**src/rtl/ssm_pkg.sv**
```systemverilog
// Shared definitions for the instruction sequencer slice: opcodes,
// dispatch codes, the ALU op-select encoding and the execute FSM states.
package ssm_pkg;

    // Instruction opcodes (ir[15:12]) for register-register ALU operations
    localparam logic [3:0] OPC_ADD  = 4'b0001;
    localparam logic [3:0] OPC_SUB  = 4'b0010;
    localparam logic [3:0] OPC_NOT  = 4'b0011;
    localparam logic [3:0] OPC_AND  = 4'b0100;
    localparam logic [3:0] OPC_OR   = 4'b0101;
    localparam logic [3:0] OPC_XOR  = 4'b0110;
    localparam logic [3:0] OPC_XNOR = 4'b0111;

    // FSM_start dispatch codes issued by fetch/decode
    localparam logic [3:0] DISPATCH_NONE = 4'b0000;
    localparam logic [3:0] DISPATCH_ALU  = 4'b0001;
    localparam logic [3:0] DISPATCH_MEM  = 4'b0010;

    // ALU op-select encoding
    typedef enum logic [2:0] {
        ALU_ADD  = 3'b000,
        ALU_SUB  = 3'b001,
        ALU_NOT  = 3'b010,
        ALU_AND  = 3'b011,
        ALU_OR   = 3'b100,
        ALU_XOR  = 3'b101,
        ALU_XNOR = 3'b110
    } alu_op_t;

    // Execute FSM states
    typedef enum logic [2:0] {
        S_IDLE = 3'd0,
        S_A    = 3'd1,
        S_B    = 3'd2,
        S_C    = 3'd3,
        S_DONE = 3'd4
    } exec_state_t;

    // True for opcodes this block executes
    function automatic logic opcode_is_alu(input logic [3:0] opc);
        return (opc >= OPC_ADD) && (opc <= OPC_XNOR);
    endfunction

    // Opcodes 0001..0111 map directly onto alu_op 000..110
    function automatic alu_op_t opcode_to_alu_op(input logic [3:0] opc);
        return alu_op_t'(opc[2:0] - 3'd1);
    endfunction

endpackage

```
**src/rtl/alu_exec_fsm_if.sv**
```systemverilog
// Fetch-to-execute connection plus the datapath control bus driven by the
// execute sequencer. Optional macro: ALU_FLAGS_EN adds flags_in_en.
//
// Handshake: fetch loads a new IR with a one-cycle IR_in_en strobe, which
// arms the sequencer, and holds FSM_start as a level. The sequencer accepts
// when it is IDLE, armed, and FSM_start equals its dispatch code; it then
// ignores FSM_start and ir until it returns to IDLE, and signals completion
// by holding DONE high for DONE_HOLD cycles.
interface alu_exec_fsm_if #(
    parameter int NUM_REGS = 16
);
    logic [3:0]          FSM_start;
    logic                IR_in_en;
    logic [15:0]         ir;
    logic [NUM_REGS-1:0] reg_out_en;
    logic [NUM_REGS-1:0] reg_in_en;
    logic                A_in_en;
    logic                G_in_en;
    logic                G_out_en;
    logic [2:0]          alu_op;
    logic                DONE;
    logic                illegal_op;
`ifdef ALU_FLAGS_EN
    logic                flags_in_en;

    modport master (
        output FSM_start, IR_in_en, ir,
        input  reg_out_en, reg_in_en, A_in_en, G_in_en, G_out_en,
        input  alu_op, DONE, illegal_op, flags_in_en
    );
    modport slave (
        input  FSM_start, IR_in_en, ir,
        output reg_out_en, reg_in_en, A_in_en, G_in_en, G_out_en,
        output alu_op, DONE, illegal_op, flags_in_en
    );
`else
    modport master (
        output FSM_start, IR_in_en, ir,
        input  reg_out_en, reg_in_en, A_in_en, G_in_en, G_out_en,
        input  alu_op, DONE, illegal_op
    );
    modport slave (
        input  FSM_start, IR_in_en, ir,
        output reg_out_en, reg_in_en, A_in_en, G_in_en, G_out_en,
        output alu_op, DONE, illegal_op
    );
`endif
endinterface

```
**src/rtl/reg_sel_decoder.sv**
```systemverilog
// Register index to one-hot bus enable decoder; all zeros when disabled.
module reg_sel_decoder #(
    parameter int REG_SEL_W = 4,
    parameter int NUM_REGS  = 2**REG_SEL_W
) (
    input  logic [REG_SEL_W-1:0] sel,
    input  logic                 en,
    output logic [NUM_REGS-1:0]  onehot
);

    // Single enable bit at the selected index
    always_comb begin
        onehot = '0;
        if (en) onehot[sel] = 1'b1;
    end

endmodule

```
**src/rtl/alu_exec_fsm.sv**
```systemverilog
// Execute-stage sequencer for register-register ALU instructions.
// Optional macro: ALU_FLAGS_EN drives flags_in_en alongside G_in_en.
module alu_exec_fsm
    import ssm_pkg::*;
#(
    parameter int         NUM_REGS  = 16,
    parameter int         REG_SEL_W = 4,
    parameter logic [3:0] EXEC_CODE = DISPATCH_ALU,
    parameter int         DONE_HOLD = 3
) (
    input  logic          clock,
    input  logic          reset,
    alu_exec_fsm_if.slave bus,
    output exec_state_t   state_dbg
);

    localparam int CNT_W = (DONE_HOLD > 1) ? $clog2(DONE_HOLD) : 1;

    exec_state_t          state, state_nx;
    logic                 armed;
    logic                 accept;
    logic                 illegal_q;
    logic [3:0]           opc_q;
    logic [REG_SEL_W-1:0] rd_q, rs1_q, rs2_q;
    logic [CNT_W-1:0]     cnt;

    logic                 oe_en, ie_en;
    logic [REG_SEL_W-1:0] oe_sel;

    assign accept = (state == S_IDLE) && armed && (bus.FSM_start == EXEC_CODE);

    // State register
    always_ff @(posedge clock) begin
        if (reset) state <= S_IDLE;
        else       state <= state_nx;
    end

    // Arm flag, latched IR fields, sticky illegal flag and DONE hold counter
    always_ff @(posedge clock) begin
        if (reset) begin
            armed     <= 1'b0;
            illegal_q <= 1'b0;
            opc_q     <= '0;
            rd_q      <= '0;
            rs1_q     <= '0;
            rs2_q     <= '0;
            cnt       <= '0;
        end else begin
            // A new IR load wins over a same-cycle accept so it is not lost
            if (bus.IR_in_en)  armed <= 1'b1;
            else if (accept)   armed <= 1'b0;
            if (accept) begin
                opc_q <= bus.ir[15:12];
                rd_q  <= bus.ir[8 +: REG_SEL_W];
                rs1_q <= bus.ir[4 +: REG_SEL_W];
                rs2_q <= bus.ir[0 +: REG_SEL_W];
                if (!opcode_is_alu(bus.ir[15:12])) illegal_q <= 1'b1;
            end
            if (state_nx == S_DONE && state != S_DONE) cnt <= CNT_W'(DONE_HOLD - 1);
            else if (state == S_DONE && cnt != '0)     cnt <= cnt - 1'b1;
        end
    end

    // Next-state: fixed A/B/C sequence, illegal opcodes skip straight to DONE
    always_comb begin
        state_nx = state;
        case (state)
            S_IDLE: if (accept) state_nx = opcode_is_alu(bus.ir[15:12]) ? S_A : S_DONE;
            S_A:    state_nx = S_B;
            S_B:    state_nx = S_C;
            S_C:    state_nx = S_DONE;
            S_DONE: if (cnt == '0) state_nx = S_IDLE;
            default: state_nx = S_IDLE;
        endcase
    end

    // Moore outputs decoded from the state register and latched fields
    always_comb begin
        oe_en        = 1'b0;
        oe_sel       = rs1_q;
        ie_en        = 1'b0;
        bus.A_in_en  = 1'b0;
        bus.G_in_en  = 1'b0;
        bus.G_out_en = 1'b0;
        bus.DONE     = 1'b0;
        bus.alu_op   = ALU_ADD;
`ifdef ALU_FLAGS_EN
        bus.flags_in_en = 1'b0;
`endif
        case (state)
            S_A: begin
                oe_en       = 1'b1;
                oe_sel      = rs1_q;
                bus.A_in_en = 1'b1;
                bus.alu_op  = opcode_to_alu_op(opc_q);
            end
            S_B: begin
                // NOT is unary: operand B is never placed on the bus
                oe_en       = (opc_q != OPC_NOT);
                oe_sel      = rs2_q;
                bus.G_in_en = 1'b1;
                bus.alu_op  = opcode_to_alu_op(opc_q);
`ifdef ALU_FLAGS_EN
                bus.flags_in_en = 1'b1;
`endif
            end
            S_C: begin
                ie_en        = 1'b1;
                bus.G_out_en = 1'b1;
                bus.alu_op   = opcode_to_alu_op(opc_q);
            end
            S_DONE:  bus.DONE = 1'b1;
            default: ;
        endcase
    end

    assign bus.illegal_op = illegal_q;
    assign state_dbg      = state;

    reg_sel_decoder #(.REG_SEL_W(REG_SEL_W), .NUM_REGS(NUM_REGS)) u_out_dec (
        .sel    (oe_sel),
        .en     (oe_en),
        .onehot (bus.reg_out_en)
    );

    reg_sel_decoder #(.REG_SEL_W(REG_SEL_W), .NUM_REGS(NUM_REGS)) u_in_dec (
        .sel    (rd_q),
        .en     (ie_en),
        .onehot (bus.reg_in_en)
    );

endmodule

```
**src/flat_wrapper.sv**
```systemverilog
// flat-port wrapper written by rule: the top's interface ports become plain ports
module alu_exec_fsm_flat import ssm_pkg::*;
#(
    parameter int         NUM_REGS  = 16,
    parameter int         REG_SEL_W = 4,
    parameter logic [3:0] EXEC_CODE = DISPATCH_ALU,
    parameter int         DONE_HOLD = 3
)
  (clock, reset, state_dbg, bus_FSM_start, bus_IR_in_en, bus_ir, bus_reg_out_en, bus_reg_in_en, bus_A_in_en, bus_G_in_en, bus_G_out_en, bus_alu_op, bus_DONE, bus_illegal_op);
  alu_exec_fsm_if #(.NUM_REGS(NUM_REGS)) bus_i ();
  input  logic clock;
  input  logic reset;
  output exec_state_t state_dbg;
  input wire logic [$bits(bus_i.FSM_start)-1:0] bus_FSM_start;
  input wire logic [$bits(bus_i.IR_in_en)-1:0] bus_IR_in_en;
  input wire logic [$bits(bus_i.ir)-1:0] bus_ir;
  output wire logic [$bits(bus_i.reg_out_en)-1:0] bus_reg_out_en;
  output wire logic [$bits(bus_i.reg_in_en)-1:0] bus_reg_in_en;
  output wire logic [$bits(bus_i.A_in_en)-1:0] bus_A_in_en;
  output wire logic [$bits(bus_i.G_in_en)-1:0] bus_G_in_en;
  output wire logic [$bits(bus_i.G_out_en)-1:0] bus_G_out_en;
  output wire logic [$bits(bus_i.alu_op)-1:0] bus_alu_op;
  output wire logic [$bits(bus_i.DONE)-1:0] bus_DONE;
  output wire logic [$bits(bus_i.illegal_op)-1:0] bus_illegal_op;
  assign bus_i.FSM_start = bus_FSM_start;
  assign bus_i.IR_in_en = bus_IR_in_en;
  assign bus_i.ir = bus_ir;
  assign bus_reg_out_en = bus_i.reg_out_en;
  assign bus_reg_in_en = bus_i.reg_in_en;
  assign bus_A_in_en = bus_i.A_in_en;
  assign bus_G_in_en = bus_i.G_in_en;
  assign bus_G_out_en = bus_i.G_out_en;
  assign bus_alu_op = bus_i.alu_op;
  assign bus_DONE = bus_i.DONE;
  assign bus_illegal_op = bus_i.illegal_op;
  alu_exec_fsm #(.NUM_REGS(NUM_REGS), .REG_SEL_W(REG_SEL_W), .EXEC_CODE(EXEC_CODE), .DONE_HOLD(DONE_HOLD)) u_core (.clock(clock), .reset(reset), .bus(bus_i), .state_dbg(state_dbg));
endmodule
```
**config.mk**
```make
export PLATFORM = asap7
export DESIGN_NAME = alu_exec_fsm_flat
export DESIGN_NICKNAME = d
export VERILOG_FILES = /design/src/rtl/ssm_pkg.sv /design/src/rtl/alu_exec_fsm_if.sv /design/src/rtl/reg_sel_decoder.sv /design/src/rtl/alu_exec_fsm.sv /design/src/flat_wrapper.sv
export SDC_FILE = /design/constraint.sdc
export NUM_CORES = 1
export LEC_CHECK = 0
export BUFFER_PORTS_ARGS = -buffer_cell BUFx4_ASAP7_75t_R
export CELL_PAD_IN_SITES_DETAIL_PLACEMENT = 0
export CELL_PAD_IN_SITES_GLOBAL_PLACEMENT = 2
export CORE_MARGIN = 1
export CORE_UTILIZATION = 29
export CORNER = BC
export DETAILED_ROUTE_END_ITERATION = 8
export PLACE_DENSITY = 0.87
export SYNTH_ARGS = -nofsm -noshare
export SYNTH_HDL_FRONTEND = slang
export SYNTH_SLANG_ARGS = --single-unit
```
**constraint.sdc**
```tcl
# times in ps, capacitances in fF
create_clock -name clock -period 190 [get_ports clock]
set_input_delay 19 -clock clock [delete_from_list [all_inputs] [get_ports clock]]
set_output_delay 19 -clock clock [all_outputs]
set_load 1 [all_outputs]
```
==> results of run 1 <==
routing by layer:
layer	track usage (%)	vias to the layer above	routed length [um]
M2	13.4	1019	221
M4	1.95	47	37
M7	0	-	0
M6	0	0	0
M1	-	842	-
M3	11.8	110	264
M5	2.63	0	37
registers in the layout (all words and copies together) (netlist names):
name and flops:
u_core.opc_q 4, u_core.rd_q 4, u_core.rs1_q 4, u_core.rs2_q 4
u_core.state_dbg 3, u_core.cnt 2, u_core.armed 1, u_core.bus.illegal_op 1
where the power goes:
| group | internal (mW) | total, mW | switching (mW) |
|---|---|---|---|
| clock network | 0.0918 | 0.155 | 0.0627 |
| registers | 0.186 | 0.189 | 0.00288 |
| logic | 0.0341 | 0.0578 | 0.0236 |
worst max-delay path, stage by stage (launching register included):
cell and delay, ps:
DFFHQNx2 58, BUFx6f 20, OR3x1 23, BUFx3 16
OR3x2 30, NOR2x1 11, BUFx4f 14
cell usage in the layout (no fill, tap or decap), types with 2 or more instances in the layout:
| cell | Yosys | routed |
|---|---|---|
| AND2x2 | 5 | 5 |
| NOR2x2 | 0 | 2 |
| OR3x2 | 0 | 5 |
| OR3x1 | 26 | 21 |
| BUFx6f | 4 | 27 |
| AOI21x1 | 6 | 6 |
| AO32x2 | 0 | 2 |
| OA21x2 | 3 | 3 |
| OR2x2 | 2 | 2 |
| AO21x1 | 7 | 5 |
| BUFx3 | 3 | 24 |
| AND3x2 | 17 | 17 |
| INVx2 | 2 | 2 |
| NAND2x1 | 6 | 6 |
| AO21x2 | 0 | 2 |
| AND3x1 | 8 | 7 |
| BUFx2 | 6 | 5 |
| OR4x1 | 2 | 2 |
| DFFHQNx1 | 23 | 22 |
| NOR2x1 | 15 | 13 |
| AND5x1 | 4 | 4 |
| BUFx4f | 0 | 20 |
| OA211x2 | 16 | 16 |
| AND4x1 | 2 | 2 |
| BUFx4 | 0 | 28 |
| INVx1 | 23 | 23 |
what timing repair did:
action,CTS,global route
hold buffers,2,0
endpoints found under the setup margin,42,61
setup buffers,5,4
pin swaps,29,23
hold endpoints to repair,5,0
cloned,1,0
gates resized for setup,73,6
cell families after synthesis:
| logic type | after synthesis |
|---|---|
| xor gates and xnor gates | 1 |
| AOI/OAI and AO/OA | 37 |
| and+or+nand+nor | 88 |
| buffers and inverters | 40 |
| DFF | 23 |
cell type report:
cell class                      instances  area (um2)  share of cell area, %
Clock buffer                            4       0.656                   1.88
Inverter                               27        1.39                   3.97
Multi-Input combinational cell        126        12.9                   37.1
Sequential cell                        23        6.72                   19.3
Tap cell                               62        1.81                   5.19
Timing Repair Buffer                  101        11.4                   32.6
final timing paths:
path / startpoint / to / slack, ps / cells after the start
max: u_core.state_dbg[0]$_SDFF_PP0_ / bus_reg_in_en[14] / -39 / 6
min: reset / u_core.bus.illegal_op$_SDFFE_PP0P_ / 3 / 3
max reg2reg: u_core.state_dbg[0]$_SDFF_PP0_ / u_core.rs1_q[3]$_SDFFE_PP0P_ / -16 / 8
min reg2reg: u_core.bus.illegal_op$_SDFFE_PP0P_ / u_core.bus.illegal_op$_SDFFE_PP0P_ / 38 / 1
==> summary.txt, run 1 <==
Place
  – HPWL after DPL: 457 um
  – I/O Buffers: 65
  – Post-DP Area: 31.4 um2
  – Pre-CTS setup slack: -10.4 ps
  – Placed cell count: 327
  – Gpl congestion: 0.550

Synth
  – Post-synth top area share: 30.6%
  – Sequential element share of the synthesized area: 30.6%
  – Top-count cell post-synth: OR3x1
  – Synth warnings: 1
  – Top post-synthesis cells by area: DFFHQNx1 (31%), OR3x1 (10%), OA211x2 (8.5%)
  – Area leader, netlist: DFFHQNx1
  – Post-Syn Instances: 189
  – Xor and xnor area share after synthesis: 0.731%
  – Syn Area/Cell: 0.116 um2
  – Count of cell types in the netlist: 28
  – Adder-cell share of the synthesized area: 0%
  – Primary FF master, synth: DFFHQNx1
  – Ys async rst share: 0%
  – Seq cells post-synth: 23
  – Syn Nets: 212
  – Simple-gate area share of the yosys netlist: 37.3%
  – Synth Cell Area: 21.9 um2
  – Synth cell count leaders: OR3x1 (26), DFFHQNx1 (23), INVx1 (23), AND3x2 (17), OA211x2 (16)
  – Main combinational cell family by area after synthesis: simple AND/OR/NAND/NOR gates
  – Compound-Gate Fraction of Synth Area: 19.2%

STA
  – Hold Vio Cnt, Final: 0
  – Clock Skew: 2.55 ps
  – # setup viols final: 58
  – Worst-Margin Slew: 82.3 ps
  – Worst hold slack: 3.01 ps
  – RSZ-0062 raised after global routing: yes
  – Final Max Tran Viols: 0
  – Fin crit share: 121%
  – PnR worst setup slack: -39.1 ps
  – Setup TNS: -1606 ps
  – Fmax achieved: 4360 MHz
  – Period minus WS final: 229 ps
  – Rel. slew slack: 74.3%

Power
  – Pleak: 29.0 nW
  – VDD IR max: 4430 uV
  – Power consumption: 0.401 mW
  – PD cells: 11,500 nW/um2

Clock network
  – CTS sink count: 23
  – Clock Path Buffers: 2
  – Max H-tree Level: 1
  – Clock Latency Late Sink: 37 ps
  – TritonCTS clock tree: done
  – Clock Root Buffer: BUFx2
  – TritonCTS Buffers: 3
  – Clock transition at path regs: 31 ps

Route
  – Via count: 2,018
  – WL final: 560 um
  – Post-route ant nets: 0
  – Routed vias/inst: 5.88
  – DRC errors left: 0
  – Wire length per cell: 1.63 um
  – Starting DRT DRC Count: 29
  – Detailed Routing Iterations Pass 1: 4

Cells and area
  – Final Cell Area: 34.9 um2
  – Layout cell share with drive strength beyond 1: 60.1%
  – Layout fillers: 417
  – Final Core Density: 48.2%
  – Fin nets: 305
  – Ant. Diodes: 0
  – Final Instance Count excl. Fillers: 343
  – Area delta synth->final: 59.0%

Floorplanning
  – Initial Util: 30.3%
  – DIE HEIGHT: 10.7 um
  – DIE AREA: 114 um2
  – Placeable Area: 72.3 um2
  – Rows: 31
  – Io pins: 66
  – Die Width: 10.7 um

Setup path
  – Startpoint Class: flip-flop
  – Critical Path Sink Type: primary output
  – WP data arrival: 210 ps
  – Req. time, crit path: 171 ps
  – Worst Path Max Fanout: 6
  – WS Path Type: reg2out

GRT
  – Aggregate global-route resource usage: 6.11%
  – Grt total ovfl: 0
  – Vias in the first global route: 1,917
  – Largest net degree at the start of global routing: 20
  – First-pass GRT wire length: 885 um

Run status
  – Failing checks: setup timing
  – Outcome: complete, but fails checks

Flow run
  – Max cap viols: 0

Worst hold path
  – HP Class: in2reg
Power figures use the tool's default switching activity.
==> run 2: changes to the inputs <==
--- a/config.mk
+++ b/config.mk
@@ -12,6 +12,7 @@
 export CORE_UTILIZATION = 29
 export CORNER = BC
 export DETAILED_ROUTE_END_ITERATION = 8
+export HOLD_SLACK_MARGIN = 5.0
 export PLACE_DENSITY = 0.87
 export SYNTH_ARGS = -nofsm -noshare
 export SYNTH_HDL_FRONTEND = slang
==> summary.txt, run 2 (synthesis gave the netlist of run 1 again) <==
GRT
  – Grt total ovfl: 0 (unchanged)
  – Largest net degree at the start of global routing: 20 (unchanged)
  – First-pass GRT wire length: 889 um (+0.45%)
  – Vias in the first global route: 1,929 (+0.63%)
  – Aggregate global-route resource usage: 6.13% (+0.025 points)

Power
  – Sw Ratio: 22.2% (-0.047 points)
  – Pleak: 29.1 nW (+0.15%)
  – Fraction of power consumed by sequential logic: 47.0% (about the same)
  – Int Pwr: 0.312 mW (+0.11%)
  – Comb pwr share: 14.5% (about the same)
  – VDD IR max: 4410 uV (-0.45%)
  – Clk network pwr share: 38.4% (about the same)
  – PD cells: 11,500 nW/um2 (-0.16%)
  – P_sw: 0.0891 mW (-0.17%)

Floorplanning
  – Placeable Area: 72.3 um2 (unchanged)
  – DIE AREA: 114 um2 (unchanged)
  – DIE HEIGHT: 10.7 um (unchanged)
  – Io pins: 66 (unchanged)
  – Initial Util: 30.3% (unchanged)
  – Die Width: 10.7 um (unchanged)
  – Rows: 31 (unchanged)

STA
  – Setup TNS: -1619 ps (-12.3 ps)
  – Worst-Margin Slew: 81.4 ps (-0.880 ps)
  – Hold Vio Cnt, Final: 0 (unchanged)
  – Rel. slew slack: 74.6% (+0.27 points)
  – RSZ-0062 raised after global routing: yes
  – PnR worst setup slack: -39.2 ps (-0.0876 ps)
  – Fmax achieved: 4360 MHz (about the same)
  – Fin crit share: 121% (about the same)
  – Clock Skew: 2.75 ps (+0.198 ps)
  – Period minus WS final: 229 ps (+0.0876 ps)
  – Final Max Tran Viols: 0 (unchanged)
  – # setup viols final: 58 (unchanged)

Clock network
  – Clock transition at path regs: 31 ps (about the same)
  – Max H-tree Level: 1 (unchanged)
  – TritonCTS clock tree: done
  – Clock Root Buffer: BUFx2
  – CTS sink count: 23 (unchanged)
  – TritonCTS Buffers: 3 (unchanged)
  – Clock Path Buffers: 2 (unchanged)
  – Clock Latency Late Sink: 37 ps (about the same)

Setup path
  – Startpoint Class: flip-flop
  – WP data arrival: 210 ps (about the same)
  – Req. time, crit path: 171 ps (about the same)
  – Critical Path Sink Type: primary output
  – Slowest cell delay on critical path: 58 ps (about the same)
  – Worst Path Buf+Inv: 3 (unchanged)
  – Worst Path Max Fanout: 6 (unchanged)
  – Worst path slowest cell: DFFHQNx2
  – Family with the most delay on the worst path: simple AND/OR/NAND/NOR gates
  – Critical path, cell by cell: BUFx6f > OR3x1 > BUFx3 > OR3x2 > NOR2x1 > BUFx4f
  – WS Path Type: reg2out

Route
  – Routed vias/inst: 5.98 (+1.6%)
  – Via count: 2,056 (+1.9%)
  – Wire length per cell: 1.65 um (+0.78%)
  – Post-route ant nets: 0 (unchanged)
  – Detailed Routing Iterations Pass 1: 3 (-1)
  – WL final: 566 um (+1.1%)
  – DRC errors left: 0 (unchanged)
  – Starting DRT DRC Count: 28 (-3.4%)

Cells and area
  – Fin nets: 306 (+0.33%)
  – Ant. Diodes: 0 (unchanged)
  – Final Cell Area: 34.9 um2 (+0.21%)
  – Most frequent cells in the layout: BUFx4 (28), BUFx6f (27), BUFx3 (24)
  – Area delta synth->final: 59.3%
  – Layout cell share with drive strength beyond 1: 60.3% (+0.14 points)
  – Most common cell after layout, fill and taps aside: BUFx4

Flow run
  – Max cap viols: 0 (unchanged)

Place
  – Gpl congestion: 0.550 (unchanged)
  – Post-DP Area: 31.4 um2 (unchanged)
  – I/O Buffers: 65 (unchanged)
  – HPWL after DPL: 457 um (unchanged)

Worst hold path
  – HP Class: in2reg

Run status
  – Failing checks: setup timing
  – Outcome: complete, but fails checks
[run 2: changes by cell type in the layout (fill, tap and decap cells not counted), sizes merged]
| cell | previous run | this run |
|---|---|---|
| BUF | 105 | 106 |
[run 2: final cells by class]
class	count	area [um2]
sequential	23	6.72
timing repair buffer	102	11.4
multi-input combinational	126	12.9
fill	419	37.4
inverter	27	1.39
tap	62	1.81
clock buffer	4	0.656
[run 2: metal layers]
metal | track usage, % | wire (um)
M7 | 0 | 0
M6 | 0 | 0
M5 | 2.63 | 36
M4 | 1.95 | 36
M3 | 11.9 | 270
M2 | 13.4 | 223
[run 2: worst paths after layout]
kind | slack [ps] | cells after the start | endpoint | startpoint
worst max-delay path | -39 | 6 | bus_reg_in_en[14] | u_core.state_dbg[0]$_SDFF_PP0_
worst min-delay path | 11 | 3 | u_core.armed$_SDFFE_PP0P_ | bus_IR_in_en
worst max register to register | -17 | 8 | u_core.rs1_q[3]$_SDFFE_PP0P_ | u_core.state_dbg[0]$_SDFF_PP0_
worst min register to register | 38 | 1 | u_core.bus.illegal_op$_SDFFE_PP0P_ | u_core.bus.illegal_op$_SDFFE_PP0P_
[run 2: worst register-to-register path: cells and delay by family (launching register included)]
family / cells / stage delay, ps
AND/OR/NAND/NOR: 3 / 63
buffers and inverters: 4 / 63
AO/OA/AOI/OAI: 1 / 25
flip-flops: 1 / 57
[run 2: stage by stage]
step | worst slack, ps | total power, mW | util (%) | instances | hold slack (ps)
finish | -39.2 | 0.401 | 48.3 | 344 | 11.5
global route | -45.6 | 0.409 | 48.3 | 344 | 10.9
CTS | -39.8 | 0.400 | 47.6 | 340 | 11.2
detailed placement | -10.4 | 0.248 | 43.4 | 327 | 34.2
global placement | -8.35 | 0.249 | 43.4 | 327 | 34.0
floorplan | 13.2 | 0.224 | - | 189 | 24.6
[run 2: power by group through the flow]
stage,Sequential [mW],Clock (mW),Combinational (mW)
final,0.189,0.154,0.0583
after global routing,0.189,0.160,0.0608
after CTS,0.189,0.155,0.0569
after detailed placement,0.196,0,0.0527
after global placement,0.196,0,0.0529
after floorplan,0.195,0,0.0283
[run 2: what timing repair did]
action | 4_1_cts | 5_1_grt
setup buffers | 5 | 4
gates cloned | 1 | 0
endpoints found under the hold margin | 5 | 0
pin swaps | 29 | 23
hold buffers | 3 | 0
endpoints found under the setup margin | 42 | 61
gates resized for setup | 73 | 6
==> run 3: changes to the inputs <==
--- a/config.mk
+++ b/config.mk
@@ -16,4 +16,6 @@
 export PLACE_DENSITY = 0.87
 export SYNTH_ARGS = -nofsm -noshare
 export SYNTH_HDL_FRONTEND = slang
+export SYNTH_HIERARCHICAL = 1
+export SYNTH_MINIMUM_KEEP_SIZE = 0
 export SYNTH_SLANG_ARGS = --single-unit
==> summary.txt, run 3 <==
Run status
  – Outcome: complete, but fails checks
  – Failing checks: setup timing

Clock network
  – CTS sink count: 23 (unchanged)
  – Clock Root Buffer: BUFx2
  – Max H-tree Level: 1 (unchanged)
  – TritonCTS Buffers: 3 (unchanged)
  – Clock Latency Late Sink: 36 ps (about the same)
  – TritonCTS clock tree: done
  – Clock Path Buffers: 2 (unchanged)
  – Clock transition at path regs: 28 ps (-3 ps)

Synth
  – Top-count cell post-synth: DFFHQNx1
  – Post-Syn Instances: 178 (-5.8%)
  – Post-synth top area share: 31.4% (+0.79 points)
  – Sequential element share of the synthesized area: 31.4% (+0.79 points)
  – Seq cells post-synth: 23 (unchanged)
  – Synth Cell Area: 21.4 um2 (-2.5%)
  – Area leader, netlist: DFFHQNx1
  – Synth warnings: 35 (+34)
  – Count of cell types in the netlist: 24 (-14%)
  – Syn Nets: 201 (-5.2%)
  – Syn Area/Cell: 0.120 um2 (+3.5%)
  – Primary FF master, synth: DFFHQNx1
  – Top post-synthesis cells by area: DFFHQNx1 (31%), AND5x1 (9.8%), OA211x2 (9.3%)
  – Ys async rst share: 0% (unchanged)
  – Synth cell count leaders: DFFHQNx1 (23), INVx1 (21), AND5x1 (18), OA211x2 (17), AO21x1 (14)

Place
  – I/O Buffers: 65 (unchanged)
  – Pre-CTS setup slack: -4.18 ps (+6.26 ps)
  – Gpl congestion: 0.515 (-6.3%)
  – HPWL after DPL: 398 um (-13%)
  – Placed cell count: 305 (-6.7%)
  – Post-DP Area: 29.5 um2 (-6.1%)

Power
  – VDD IR max: 4040 uV (-8.3%)
  – PD cells: 9540 nW/um2 (-17%)
  – Comb pwr share: 19.1% (+4.6 points)
  – Power consumption: 0.335 mW (-16%)
  – Fraction of power consumed by sequential logic: 55.9% (+8.9 points)
  – Int Pwr: 0.249 mW (-20%)
  – Clk network pwr share: 25.1% (-13 points)
  – P_sw: 0.0857 mW (-3.8%)
  – Pleak: 27.4 nW (-5.9%)
  – Sw Ratio: 25.6% (+3.4 points)

Cells and area
  – Layout fillers: 375 (-11%)
  – Final Core Density: 49.2% (+0.90 points)
  – Most common cell after layout, fill and taps aside: BUFx4
  – Layout cell share with drive strength beyond 1: 65.3% (+5.0 points)
  – Final Instance Count excl. Fillers: 330 (-4.1%)
  – Area delta synth->final: 64.4%
  – Area of the multi-input gates: 14.3 um2 (+11%)
  – Fin nets: 292 (-4.6%)
  – Final Cell Area: 35.1 um2 (+0.58%)
  – Storage element area: 6.72 um2 (unchanged)
  – Most frequent cells in the layout: BUFx4 (37), DFFHQNx1 (22), BUFx6f (20)
  – Ant. Diodes: 0 (unchanged)

Setup path
  – Slowest cell delay on critical path: 44 ps (-14 ps)
  – Worst Path Max Fanout: 8 (+2)
  – Critical Path Sink Type: primary output
  – Critical path, cell by cell: INVx2 > AND3x4 > NAND2x1 > OA21x2 > INVx2 > AND5x1 > BUFx4
  – Startpoint Class: flip-flop
  – Worst reg2reg setup slack: 4 ps (+21 ps)
  – CP Launch Point: u_core/state_dbg[1]$_SDFF_PP0_
  – Family with the most delay on the worst path: simple AND/OR/NAND/NOR gates
  – Worst Path Buf+Inv: 3 (unchanged)
  – WP data arrival: 210 ps (about the same)
  – Worst path slowest cell: DFFHQNx1
  – Reg-to-reg startpoint: u_core/state_dbg[2]$_SDFF_PP0_
  – Worst Reg-to-Reg Cells: 7 (-1)
  – Req. time, crit path: 171 ps (about the same)
  – WS Path Type: reg2out
  – Cell mode on critical path: INVx2
  – Reg-to-reg endpoint: u_core/armed$_SDFFE_PP0P_

Floorplanning
  – Rows: 31 (unchanged)
  – Io pins: 66 (unchanged)
  – Placeable Area: 71.4 um2 (-1.3%)
  – DIE HEIGHT: 10.6 um (-1.0%)
  – Initial Util: 29.9% (-0.39 points)
  – DIE AREA: 112 um2 (-2.0%)
  – Die Width: 10.6 um (-1.0%)

Route
  – Via count: 2,043 (-0.63%)
  – Wire length per cell: 1.79 um (+8.8%)
  – Post-route ant nets: 0 (unchanged)
  – Routed vias/inst: 6.19 (+3.6%)
  – Detailed Routing Iterations Pass 1: 2 (-1)
  – Starting DRT DRC Count: 19 (-32%)
  – WL final: 591 um (+4.4%)
  – DRC errors left: 0 (unchanged)

GRT
  – Largest net degree at the start of global routing: 25 (+25%)
  – Aggregate global-route resource usage: 5.73% (-0.40 points)
  – Vias in the first global route: 1,773 (-8.1%)
  – Grt total ovfl: 0 (unchanged)
  – First-pass GRT wire length: 829 um (-6.7%)

STA
  – Worst hold slack: 6.44 ps (-5.02 ps)
  – Final Max Tran Viols: 0 (unchanged)
  – # setup viols final: 33 (-43%)
  – Fin crit share: 121% (about the same)
  – Worst-Margin Slew: 92.3 ps (+10.9 ps)
  – Period minus WS final: 229 ps (+0.0863 ps)
  – Fmax achieved: 4360 MHz (about the same)
  – RSZ-0062 raised after global routing: yes
  – Setup TNS: -1039 ps (+580 ps)
  – Hold Vio Cnt, Final: 0 (unchanged)
  – PnR worst setup slack: -39.3 ps (-0.0863 ps)
  – Clock Skew: 2.81 ps (+0.0644 ps)
  – Rel. slew slack: 71.2% (-3.4 points)

Worst hold path
  – WHS Path Cells: 2 (-1)
  – HP Class: in2reg
  – Hold_sp: bus_ir[9]
  – Hold endpoint: u_core/rd_q[1]$_SDFFE_PP0P_

Flow run
  – Max cap viols: 0 (unchanged)
run 3: cell count changes after synthesis, sizes merged, moves of 2 or more:
cell   change
OR3       -25
AND5      +14
AND3      -10
NOR2      -10
AO21       +7
NAND2      +7
AND4       +6
OA21       +5
AOI21      -3
BUF        +3
AND2       -2
AO32       -2
INV        +2
OR2        -2
run 3: worst max path at each step:
| stage | slack (ps) | cells past startpoint | to |
|---|---|---|---|
| detailed placement | -4 | 6 | bus_reg_out_en[8] |
| global route | -45 | 7 | bus_reg_out_en[8] |
| global placement | -3 | 6 | bus_reg_out_en[13] |
| CTS | -39 | 6 | bus_reg_out_en[7] |
| finish | -39 | 7 | bus_reg_out_en[8] |
| floorplan | 0.9 | 8 | bus_reg_out_en[0] |
run 3: timing repair:
item,in CTS,in global routing
setup buffers,1,6
pin swaps,8,12
hold buffers,2,8
endpoints found under the setup margin,33,49
hold endpoints to repair,2,8
cloned,2,3
gates resized for setup,25,52
run 3: cells by family after synthesis:
family	synth area share, %
AO/OA/AOI/OAI	20.5
AND/OR/NAND/NOR	32.4
XOR/XNOR	0.750
buffers and inverters	15.0
flip-flops	31.4
run 3: power groups by stage:
stage / sequential, mW / combinational (mW) / clock [mW]
3_5_place_dp: 0.194 / 0.0530 / 0
4_1_cts: 0.187 / 0.0557 / 0.0848
2_1_floorplan: 0.195 / 0.0320 / 0
3_3_place_gp: 0.194 / 0.0530 / 0
6_report: 0.187 / 0.0639 / 0.0840
5_1_grt: 0.188 / 0.0664 / 0.0906
run 3: final cells by class:
type                       count  share of cell area (%)
sequential                    23                    19.1
clock buffer                   4                   0.830
multi-input combinational    114                    40.7
tap                           62                    5.15
timing repair buffer          98                    30.1
inverter                      29                    4.15
run 3: routing by layer:
layer	vias to the layer above	track usage (%)	share of wire (%)	wire length (um)
M5	0	2.76	6.6	39
M4	50	2.07	6.8	40
M3	116	10.7	46	274
M6	0	0	0	0
M7	-	0	0	0
M2	1052	12.5	40	238
M1	825	-	-	-
